### src/rtl/nonlinear_round_controller.sv
// nonlinear_round_controller: iterative XOR/AND round sequencer with a
// rotating key schedule, one block at a time, valid/ready on both sides.
// Ports: clk, rst (async, active high); in_valid/in_ready/data_in/key_in
// accept a block; out_valid/out_ready/data_out return the ciphertext;
// busy is high in RUN or DONE; round_idx is the current round count.
// Build option: define ROUND_CONST_EN to XOR round_idx into the key.
module nonlinear_round_controller #(
  parameter  int N      = 8,
  parameter  int ROUNDS = 4,
  localparam int CW     = $clog2(ROUNDS + 1)
) (
  input  logic          clk,
  input  logic          rst,
  input  logic          in_valid,
  output logic          in_ready,
  input  logic [N-1:0]  data_in,
  input  logic [N-1:0]  key_in,
  output logic          out_valid,
  input  logic          out_ready,
  output logic [N-1:0]  data_out,
  output logic          busy,
  output logic [CW-1:0] round_idx
);

  localparam logic [1:0] S_IDLE = 2'd0;
  localparam logic [1:0] S_RUN  = 2'd1;
  localparam logic [1:0] S_DONE = 2'd2;

  localparam logic [CW-1:0] LAST = CW'(ROUNDS - 1);

  logic [1:0]    r_state;
  logic [N-1:0]  r_data;
  logic [N-1:0]  r_rk;
  logic [CW-1:0] r_idx;

  logic [N-1:0]  w_ek;
  logic [N-1:0]  w_t;
  logic [N-1:0]  w_rot;
  logic [N-1:0]  w_next;
  logic [N-1:0]  w_rk_next;

`ifdef ROUND_CONST_EN
  // Round counter mixed into the key breaks the period-N key cycle.
  assign w_ek = r_rk ^ N'(r_idx);
`else
  assign w_ek = r_rk;
`endif

  // w_rot[i] = w_t[(i+1) % N]: rotate right by one.
  always_comb begin
    w_t       = r_data ^ w_ek;
    w_rot     = {w_t[0], w_t[N-1:1]};
    w_next    = w_t ^ (w_rot & w_ek);
    w_rk_next = {r_rk[N-2:0], r_rk[N-1]};
  end

  always_ff @(posedge clk or posedge rst) begin
    if (rst) begin
      r_state <= S_IDLE;
      r_data  <= '0;
      r_rk    <= '0;
      r_idx   <= '0;
    end else begin
      case (r_state)
        S_IDLE: begin
          if (in_valid) begin
            r_data  <= data_in;
            r_rk    <= key_in;
            r_idx   <= '0;
            r_state <= S_RUN;
          end
        end
        S_RUN: begin
          r_data <= w_next;
          r_rk   <= w_rk_next;
          r_idx  <= r_idx + CW'(1);
          if (r_idx == LAST) begin
            r_state <= S_DONE;
          end
        end
        S_DONE: begin
          if (out_ready) begin
            r_state <= S_IDLE;
          end
        end
        default: r_state <= S_IDLE;
      endcase
    end
  end

  assign in_ready  = (r_state == S_IDLE);
  assign out_valid = (r_state == S_DONE);
  assign busy      = (r_state != S_IDLE);
  assign data_out  = r_data;
  assign round_idx = r_idx;

endmodule

### config.mk
export PLATFORM = ihp-sg13g2
export DESIGN_NAME = nonlinear_round_controller
export DESIGN_NICKNAME = d
export VERILOG_FILES = /design/src/rtl/nonlinear_round_controller.sv
export SDC_FILE = /design/constraint.sdc
export NUM_CORES = 1
export LEC_CHECK = 0
export ABC_AREA = 1
export BUFFER_PORTS_ARGS = -buffer_cell sg13g2_buf_4
export CAP_MARGIN = 15
export CORE_AREA = 22 22 87 90
export CTS_CLUSTER_SIZE = 4
export DETAILED_ROUTE_END_ITERATION = 8
export DIE_AREA = 0 0 109 112
export PLACE_DENSITY_LB_ADDON = 0.08
export SLEW_MARGIN = 20
export SYNTH_ARGS = -nofsm -noshare
export SYNTH_HDL_FRONTEND = slang
export SYNTH_SLANG_ARGS = --single-unit
### constraint.sdc
create_clock -name clk -period 1.2 [get_ports clk]
set_input_delay 0.36 -clock clk [delete_from_list [all_inputs] [get_ports clk]]
set_output_delay 0.36 -clock clk [all_outputs]
set_load 0.02 [all_outputs]
==> Word-level counts from Yosys, hierarchy flattened <==
Index checks and enable logic that the tools add are counted.
{ "totals": {"mem_bits_ro": 0, "out_inout_bits": 14, "mem_bits_rw": 0, "elab_cells": 29, "latch_bits": 0, "register_bits": 21, "in_bits": 20, "memories": 0} }
{ "classes": {"order_cmp": 0, "n_eq_ne": 6, "bitwise_logic": 3, "multipliers": 0, "add_sub_neg": 1, "shift": 0, "muxes": 10, "n_reduce_logical": 5, "div_mod_pow": 0} }
{ "op_table": {"columns": ["cell", "count"], "rows": [
  ["case mux 8 bit (2 select lines)", 2],
  ["2-to-1 mux 8 bit", 2],
  ["bitwise XOR 8 bit", 2],
  ["AND 8 bit", 1],
  ["2-to-1 mux 2 bit", 3],
  ["case mux 2 bit (3 select lines)", 1],
  ["case mux 3 bit (2 select lines)", 1],
  ["inequality test 2 bit (second input constant)", 2],
  ["nonzero test 2 bit", 2],
  ["adder 3 x 1 -> 3 bit (second input constant)", 1],
  ["equality test 3 x 2 -> 1 bit (second input constant)", 1],
  ["2-to-1 mux 3 bit", 1],
  ["AND reduction 3 bit", 1],
  ["equality test 2 x 1 -> 1 bit (second input constant)", 1],
  ["equality test 2 bit (second input constant)", 1],
  ["zero test 2 bit", 1],
  ["inequality test 2 x 1 -> 1 bit (second input constant)", 1],
  ["AND reduction 2 bit", 1]
]} }

==> Depth between registers and ports, before layout <==
Gate-level depths: netlist of the first run.
{ "logic_depth": {"depth_word": 4, "depth_mapped": 7, "depth_no_buf": 6} }

==> Worst setup path after synthesis of the first run <==
Ideal clock, no wire load.
{ "synth_timing": {"path_kind": "reg2out", "start": "reg r_state[0]", "end": "out busy", "path_buffers": 0, "setup_slack_ns": 0.300, "arrival_ns": 0.540, "required_ns": 0.840, "path_stages_with_launch": 3, "path_cell_list": "dfrbpq_1 nor2_1 inv_1"} }
{ "synth_between": {"elab_chain_len": 1} }
{ "synth_rtl": {"columns": ["item", "line_no", "rtl"], "rows": [
  ["from (decl)", "31", "logic [1:0] r_state;"],
  ["from (signal assigned)", "59", "r_state <= S_IDLE;"],
  ["from (signal assigned)", "70", "r_state <= S_RUN;"],
  ["from (signal assigned)", "78", "r_state <= S_DONE;"],
  ["nonzero test 2 bit", "93", "assign busy = (r_state != S_IDLE);"],
  ["to (decl)", "21", "output logic busy,"]
]} }
No other way between the ends.

==> Final worst setup path of the first run <==
{ "layout_timing": {"start": "reg r_state[0]", "end": "out out_valid"} }
{ "layout_between": {"elab_chain_len": 1} }
{ "layout_rtl": {"columns": ["item", "line_no", "rtl"], "rows": [
  ["equality test 2 bit", "92", "assign out_valid = (r_state == S_DONE);"],
  ["to (decl)", "18", "output logic out_valid,"]
]} }
No other way between the ends.

==> reports/metrics.cfg, run 1 <==
[outcome]
status=completed

[final_layout]
layout_common_cells=nand2_1 (47), buf_4 (33), inv_1 (28)
mostFrequentLayoutCell=nand2_1
n_antenna_cell=0
utilization_pct=68.76
drive_gt1_share_pct=21.20
fin_nets=236
area_growth_pct=21.48

[synthesis]
synth_area_leader_cell=dfrbpq_1
netlist.area_leader.share_pct=43.65
ys.warnings.count=1
ys_ff_latch=21
synth_cells=169
ys_types=20
yosysSeqAreaShare_pct=43.65
netlist_top_cells_area=dfrbpq_1 (44%), nand2_1 (14%), inv_1 (5.8%)
syn_avg_cell_area_sq_um=13.95
synth_fp_nets=189
synth_area_sq_mm=0.002357

[setup_path]
cp-start-kind=register
r2r_slack_ps=250
cp_slowest_cell=dfrbpq_1
r2r_start=r_state[0]$_DFFE_PP0P_
reg2reg_to=data_out[2]$_DFFE_PP0P_
crit_type=reg -> out
arrival_ps=700
cp_slowest_stage_delay_ps=250
endpoint_kind=output pin
r2r_cells=6
worstPathCellList=nor2_1 -> buf_4
cp_max_fo=6
worst_ep_required_time_ps=840
critPathTopFamily=flip-flops
path_buf_inv=1

[timing]
max_freq_mhz=945.7
post-route-min-period_ps=1057
setup_viol=0
setup_tns_ps=0
slew_headroom_pct=90.79
finalHoldViolCount=0
slew_viol_final=0
fanout_violations=0
skew_ps=6.444
tightest_slew_ps=230.8
fin_crit_sh_pct=88.12
rsz0062_at_grt=no

[clock_network]
postCtsResizedCells=0
path_clk_slew_ps=60
cts-htree-levels=2
cts_sinks=21
clk_latency_ps=210
cts_setup_buffers=0
cts_tree=done
cts-buffers-inserted=5
cts_buffer_depth=2
ctsRootBufferMaster=buf_2
cts_hold_buf=0

[routing]
wl_per_cell_um=20.04
wl_metal3_um=1740
route.layer.metal2.wl_um=2496
antenna_left=0
vias_per_cell=5.304
dr_wl_metal4_um=110
first_iter_violations=76
first_pass_iters=4
drt_wl_total_um=4348
vias=1151
drc_errors=0

[grt]
grt_max_degree=9
grtUsageTotal_pct=5.403
grt-ovfl-total=0
grt_pass1_vias=1156
grt_pass1_wl_um=7128
antenna_found_initial=0

[min_path]
hold_class=reg -> reg
hold_depth=2
holdPathEnd=round_idx[1]$_DFFE_PP0P_
hp-start=round_idx[1]$_DFFE_PP0P_

[die]
core_area_sq_mm=0.004164
start_util_pct=56.60
num_io_pins=34
die_h_um=112
rows=17
fp.dieW_um=109
dieArea_sq_mm=0.01221
taps=0

[place]
dpl.hpwl_um=3505
place_congestion=0.5020
port-buffer-count=33

[run]
drv_cap=0

## cells in the mapped netlist, drive strengths merged
| cell type | number |
|---|---|
| dfrbpq | 21 |
| nand3 | 12 |
| nor2 | 8 |
| nand2 | 48 |
| a21oi | 16 |
| o21ai | 6 |
| buf | 6 |
| inv | 28 |
| xor2 | 4 |
| nor3 | 1 |
| a22oi | 8 |
| xnor2 | 8 |
| nand2b | 3 |
## per-layer routing
metal / share of wire [%] / GRT usage [%] / up-vias
Metal2: 57 / 15.34 / 486
Metal3: 40 / 7.313 / 23
Metal5: 0 / 0 / -
Metal1: - / - / 642
Metal4: 2.5 / 0.2019 / 0
## worst max-delay path by stage
stage                                 from                       to  slack [ps]  depth (start not counted)
finish              r_state[0]$_DFFE_PP0P_                out_valid         140                          2
global route        r_state[0]$_DFFE_PP0P_                out_valid          80                          2
CTS                 r_state[0]$_DFFE_PP0P_                out_valid         130                          2
detailed placement                in_valid      r_rk[7]$_DFFE_PP0P_         110                          6
global placement                  in_valid  data_out[7]$_DFFE_PP0P_         150                          7
floorplan                              rst  data_out[0]$_DFFE_PP0P_         280                          1
## tightest hold or removal path, stage by stage (launching register included)
cell      delay (ps)
dfrbpq_1         200
nor2_1            70
nor2_1            40
## per-stage QoR
step / hold WS, ps / setup WS [ps] / instance area (sq um) / cells
floorplan: 304.3 / 284.0 / 2357 / 169
CTS: 342.1 / 125.8 / 2863 / 217
detailed placement: 323.3 / 114.8 / 2801 / 209
global route: 334.7 / 75.79 / 2863 / 217
global placement: 306.1 / 148.6 / 2801 / 209
finish: 332.9 / 142.6 / 2863 / 217
## layout make-up
cell class,instances,area (sq um)
fillers,221,1301
flip-flops and latches,21,1029
multi-input cells,114,1022
repair buffers,46,578.8
inverters,28,172.4
clock buffers,5,45.36
clock inverters,3,16.33
## sequential cells by signal, indices dropped and copies added (netlist names)
| signal | count |
|---|---|
| data_out | 8 |
| r_rk | 8 |
| r_state | 2 |
| round_idx | 3 |
## cells by family after synthesis
kind of cell,Yosys count,share of synthesized area [%]
AND/OR/NAND/NOR,72,23.56
buffers and inverters,34,13.01
AO/OA/AOI/OAI,30,12.38
flip-flops,21,43.65
XOR/XNOR,12,7.391
Power of run 1 is not shown: default switching activity piles up to over one toggle a cycle in this logic, so the estimate is an artifact.
==> inputs of run 2 (changes only) <==
--- a/config.mk
+++ b/config.mk
@@ -13,6 +13,7 @@
 export DETAILED_ROUTE_END_ITERATION = 8
 export DIE_AREA = 0 0 109 112
 export PLACE_DENSITY_LB_ADDON = 0.08
+export SETUP_SLACK_MARGIN = 0.4
 export SLEW_MARGIN = 20
 export SYNTH_ARGS = -nofsm -noshare
 export SYNTH_HDL_FRONTEND = slang
==> run 2 against run 1 <==
Setup slack better by 47 ps; critical endpoint unchanged; register-to-register slack got worse by 60 ps; first-iteration DRC count rose by 51%; non-clock buffer count grew 20; critical path depth increased by 1; cell area up 18%; via count up 13%; fmax is 4.7% higher; sequential cell count stayed put.
==> reports/metrics.cfg, run 2 (synthesis gave the netlist of run 1 again) <==
[die]
start_util_pct=56.60  ; unchanged
die_h_um=112  ; unchanged
num_io_pins=34  ; unchanged
rows=17  ; unchanged
dieArea_sq_mm=0.01221  ; unchanged
fp.dieW_um=109  ; unchanged
taps=0  ; unchanged
core_area_sq_mm=0.004164  ; unchanged

[timing]
post-route-min-period_ps=1010  ; -47.35 ps
fanout_violations=0  ; unchanged
max_freq_mhz=990.1  ; +4.7%
tightest_slew_ps=233.1  ; +2.252 ps
finalHoldViolCount=0  ; unchanged
slew_headroom_pct=90.70  ; about the same
setup_viol=0  ; unchanged
slew_viol_final=0  ; unchanged
fin_crit_sh_pct=84.17  ; -3.9 points
skew_ps=10.78  ; +4.340 ps
setup_slack_ps=190.0  ; +47.35 ps
setup_tns_ps=0  ; unchanged
rsz0062_at_grt=yes

[grt]
antenna_found_initial=0  ; unchanged
grt-ovfl-total=0  ; unchanged
grt_pass1_vias=1262  ; +9.2%
grt_pass1_wl_um=7912  ; +11%
grtUsageTotal_pct=5.912  ; +0.51 points
grt_max_degree=9  ; unchanged

[setup_path]
cp-start-kind=register
crit_type=reg -> out
r2r_start=r_state[1]$_DFFE_PP0P_
arrival_ps=650  ; -50 ps
path_buf_inv=2  ; +1
critPathTopFamily=flip-flops
r2r_slack_ps=190  ; -60 ps
worst_ep_required_time_ps=840  ; about the same
cp_max_fo=3  ; -3
cp_slowest_cell=dfrbpq_2
cp_slowest_stage_delay_ps=230  ; -20 ps
r2r_cells=9  ; +3
endpoint_kind=output pin
worstPathCellList=inv_4 -> nor2_2 -> buf_8
reg2reg_to=data_out[1]$_DFFE_PP0P_

[routing]
first_pass_iters=4  ; unchanged
wl_per_cell_um=22.79  ; +14%
first_iter_violations=115  ; +51%
drc_errors=0  ; unchanged
vias=1297  ; +13%
drt_wl_total_um=5401  ; +24%
dr_wl_metal4_um=285  ; +160%
vias_per_cell=5.473  ; +3.2%
route.layer.metal2.wl_um=3117  ; +25%
wl_metal3_um=1998  ; +15%
antenna_left=0  ; unchanged

[clock_network]
clk_latency_ps=210  ; about the same
cts_sinks=21  ; unchanged
cts_hold_buf=0  ; unchanged
cts-buffers-inserted=5  ; unchanged
cts_tree=done
cts-htree-levels=2  ; unchanged
cts_buffer_depth=2  ; unchanged
path_clk_slew_ps=80  ; +20 ps
ctsRootBufferMaster=buf_2

[final_layout]
nFillCells=166  ; -25%
mostFrequentLayoutCell=nand2_1
area_growth_pct=43.11
utilization_pct=81.00  ; +12 points
layout_common_cells=nand2_1 (44), buf_4 (27), inv_1 (26)
drive_gt1_share_pct=37.97  ; +17 points
n_antenna_cell=0  ; unchanged
fin_nets=256  ; +8.5%

[outcome]
status=completed

[min_path]
hold_depth=3  ; +1
holdPathEnd=r_state[1]$_DFFE_PP0P_
hp-start=out_ready
hold_class=in -> reg

[place]
place_congestion=0.5045  ; +0.50%
port-buffer-count=33  ; unchanged
dp_slack_ps=119.2  ; +4.439 ps
dpl.hpwl_um=3602  ; +2.8%

[run]
drv_cap=0  ; unchanged

run 2: area by class of cell:
type	instances	area, sq um	area share [%]
Multi-Input combinational cell	114	1129	33.46
Sequential cell	21	1047	31.04
Timing Repair Buffer	66	956.2	28.35
Inverter	28	179.6	5.325
Clock buffer	5	45.36	1.345
Clock inverter	3	16.33	0.4841
run 2: routing by layer:
layer	track usage (%)	vias up	share of wire [%]
Metal5	0	-	0
Metal4	0	0	5.3
Metal3	8.096	41	37
Metal2	16.88	567	58
Metal1	-	689	-
run 2: per-stage QoR:
stage,instance area (sq um),hold slack [ps],std cells
global placement,2801,304.2,208
finish,3373,339.4,237
detailed placement,2801,313.2,208
global route,3373,324.6,237
CTS,3141,336.6,228
floorplan,2370,304.3,169
run 2: worst reg2reg max path, stage by stage, from the launching register on:
cell and delay [ps]:
dfrbpq_2 230, inv_4 40, buf_1 80, buf_1 70
o21ai_1 80, buf_2 130, buf_8 100, a21oi_2 60
nand2_2 60, nand2_1 50
run 2: worst max path at each step:
| stage | startpoint | to | slack [ps] | cells after the start |
|---|---|---|---|---|
| 6_report | r_state[1]$_DFFE_PP0P_ | out_valid | 190 | 3 |
| 3_3_place_gp | in_valid | data_out[3]$_DFFE_PP0P_ | 150 | 7 |
| 4_1_cts | r_state[1]$_DFFE_PP0P_ | out_valid | 190 | 3 |
| 2_1_floorplan | in_valid | round_idx[2]$_DFFE_PP0P_ | 330 | 5 |
| 5_1_grt | r_state[1]$_DFFE_PP0P_ | in_ready | 130 | 2 |
| 3_5_place_dp | in_valid | r_rk[3]$_DFFE_PP0P_ | 120 | 6 |
run 2: what timing repair did:
item                                    in CTS  in global routing
resized for setup                           37                 27
pin swaps                                    1                 14
setup buffers                               12                  9
endpoints found under the setup margin      33                 34
Power of run 2 is left out for the same reason.
==> inputs of run 3 (changes only) <==
--- a/config.mk
+++ b/config.mk
@@ -8,10 +8,10 @@
 export ABC_AREA = 1
 export BUFFER_PORTS_ARGS = -buffer_cell sg13g2_buf_4
 export CAP_MARGIN = 15
-export CORE_AREA = 22 22 87 90
+export CORE_AREA = 22 22 90 93
 export CTS_CLUSTER_SIZE = 4
 export DETAILED_ROUTE_END_ITERATION = 8
-export DIE_AREA = 0 0 109 112
+export DIE_AREA = 0 0 112 115
 export PLACE_DENSITY_LB_ADDON = 0.08
 export SETUP_SLACK_MARGIN = 0.4
 export SLEW_MARGIN = 20
==> constraint.sdc (replaced) <==
create_clock -name clk -period 1 [get_ports clk]
set_input_delay 0.3 -clock clk [delete_from_list [all_inputs] [get_ports clk]]
set_output_delay 0.3 -clock clk [all_outputs]
set_load 0.02 [all_outputs]
==> run 3 against run 2 <==
Utilization decreased by 3.3 points; first-iteration DRC count increased by 4.3%; via count increased by 1.5%; die area increased by 5.5%; global-route usage decreased by 0.32 points; clock skew decreased by 2.3 ps; cell area increased by 6.1%; clock-buffer cell count unchanged; non-clock buffer count increased by 6; sequential share of layout area decreased by 1.6 points; critical path type is now reg -> reg; highest routed layer unchanged.
==> reports/metrics.cfg, run 3 (synthesis gave the netlist of run 1 again) <==
[outcome]
status=completed

[clock_network]
cts_sinks=21  ; unchanged
cts_buffer_depth=2  ; unchanged
cts-buffers-inserted=5  ; unchanged
path_clk_slew_ps=70  ; about the same
ctsRootBufferMaster=buf_2
cts_tree=done
clk_latency_ps=200  ; about the same
cts-htree-levels=2  ; unchanged

[min_path]
hold_class=in -> reg

[timing]
max_freq_mhz=1056
slew_headroom_pct=93.99  ; +3.3 points
slew_viol_final=0  ; unchanged
setup_viol=0  ; unchanged
fanout_violations=0  ; unchanged
hold_ws_ps=274.0  ; -65.47 ps
finalHoldViolCount=0  ; unchanged
tightest_slew_ps=150.7  ; -82.35 ps
post-route-min-period_ps=946.6
fin_crit_sh_pct=94.66
skew_ps=8.462  ; -2.322 ps
rsz0062_at_grt=yes
setup_slack_ps=53.41  ; -136.5 ps

[setup_path]
cp_slowest_cell=dfrbpq_2
endpoint_kind=register
r2r_slack_ps=50  ; -140 ps
cp_max_fo=7  ; +4
path_buf_inv=4  ; +2
arrival_ps=1040  ; +390 ps
worst_ep_required_time_ps=1090  ; +250 ps
cp_slowest_stage_delay_ps=210  ; -20 ps
crit_type=reg -> reg
worstPathCellList=inv_4 -> buf_1 -> nand2_2 -> buf_8 -> buf_8 -> a21oi_2 -> nand2_1 -> nand2_1
critPathTopFamily=buffers and inverters
cp-start-kind=register

[die]
rows=18  ; +1
fp.dieW_um=112  ; +2.8%
core_area_sq_mm=0.004605  ; +11%
dieArea_sq_mm=0.01288  ; +5.5%
die_h_um=115  ; +2.7%
num_io_pins=34  ; unchanged
taps=0  ; unchanged
start_util_pct=51.18  ; -5.4 points

[final_layout]
mostFrequentLayoutCell=nand2_1
fin_area_sq_mm=0.003578  ; +6.1%
fin_nets=262  ; +2.3%
area_growth_pct=51.81
layout_common_cells=nand2_1 (42), inv_1 (26), buf_4 (23), buf_8 (23), buf_1 (17)
utilization_pct=77.70  ; -3.3 points
n_antenna_cell=0  ; unchanged
drive_gt1_share_pct=41.98  ; +4.0 points
nFillCells=200  ; +20%

[grt]
grt-ovfl-total=0  ; unchanged
grtUsageTotal_pct=5.594  ; -0.32 points
grt_pass1_vias=1227  ; -2.8%
grt_use_metal2_pct=15.65  ; -1.2 points
grt_pass1_wl_um=7855  ; -0.72%
grt_max_degree=9  ; unchanged
antenna_found_initial=0  ; unchanged
use_metal4_pct=0  ; unchanged
top_usage_layer=Metal2
grtUsagemetal3_pct=7.887  ; -0.21 points

[routing]
wl_per_cell_um=22.15  ; -2.8%
vias=1317  ; +1.5%
drc_errors=0  ; unchanged
antenna_left=0  ; unchanged
first_pass_iters=4  ; unchanged
drt_wl_total_um=5383  ; -0.33%
vias_per_cell=5.420  ; -0.97%
first_iter_violations=120  ; +4.3%

[place]
place_congestion=0.4894  ; -3.0%
port-buffer-count=33  ; unchanged
placed_area_sq_mm=0.002863  ; +2.2%
dp_slack_ps=28.53  ; -90.66 ps
dpl.hpwl_um=3542  ; -1.7%

[run]
drv_cap=0  ; unchanged

[run 3: what timing repair did]
item | in CTS | in global routing
pin swaps | 16 | 4
setup endpoints to repair | 35 | 35
resized for setup | 59 | 14
hold buffers | 0 | 0
setup buffers | 16 | 11
hold endpoints to repair | 0 | 0
[run 3: stage by stage]
stage	cells	setup TNS [ps]
after floorplan	169	0
after detailed placement	208	0
after global routing	243	-7.945
final	243	0
after CTS	232	0
after global placement	208	0
[run 3: worst paths after layout]
path                                          from                 endpoint  cells past startpoint
setup / recovery            r_state[1]$_DFFE_PP0P_  data_out[4]$_DFFE_PP0P_                      8
max in group asynchronous                      rst      r_rk[6]$_DFFE_PP0P_                      3
setup reg to reg            r_state[1]$_DFFE_PP0P_  data_out[4]$_DFFE_PP0P_                      8
hold reg to reg            data_out[1]$_DFFE_PP0P_  data_out[1]$_DFFE_PP0P_                      2
hold / removal                           key_in[0]      r_rk[0]$_DFFE_PP0P_                      3
min in group asynchronous                      rst  data_out[0]$_DFFE_PP0P_                      2
[run 3: final cells by class]
cell class | count | area (sq um) | area share [%]
repair buffers | 72 | 1154 | 32.25
multi-input cells | 114 | 1127 | 31.49
flip-flops and latches | 21 | 1052 | 29.41
inverters | 28 | 183.3 | 5.122
clock buffers | 5 | 45.36 | 1.268
clock inverters | 3 | 16.33 | 0.4564
[run 3: tightest hold or removal path: cells and delay by family]
kind	cells	cell delay [ps]
AOI/OAI and AO/OA	2	90
buffers and inverters	1	60
[run 3: per-layer routing]
metal   share of wire (%)  routed length (um)
Metal2                 60                3256
Metal3                 37                1987
Metal4                2.6                 140
Metal5                  0                   0
Power of run 3 is left out for the same reason.
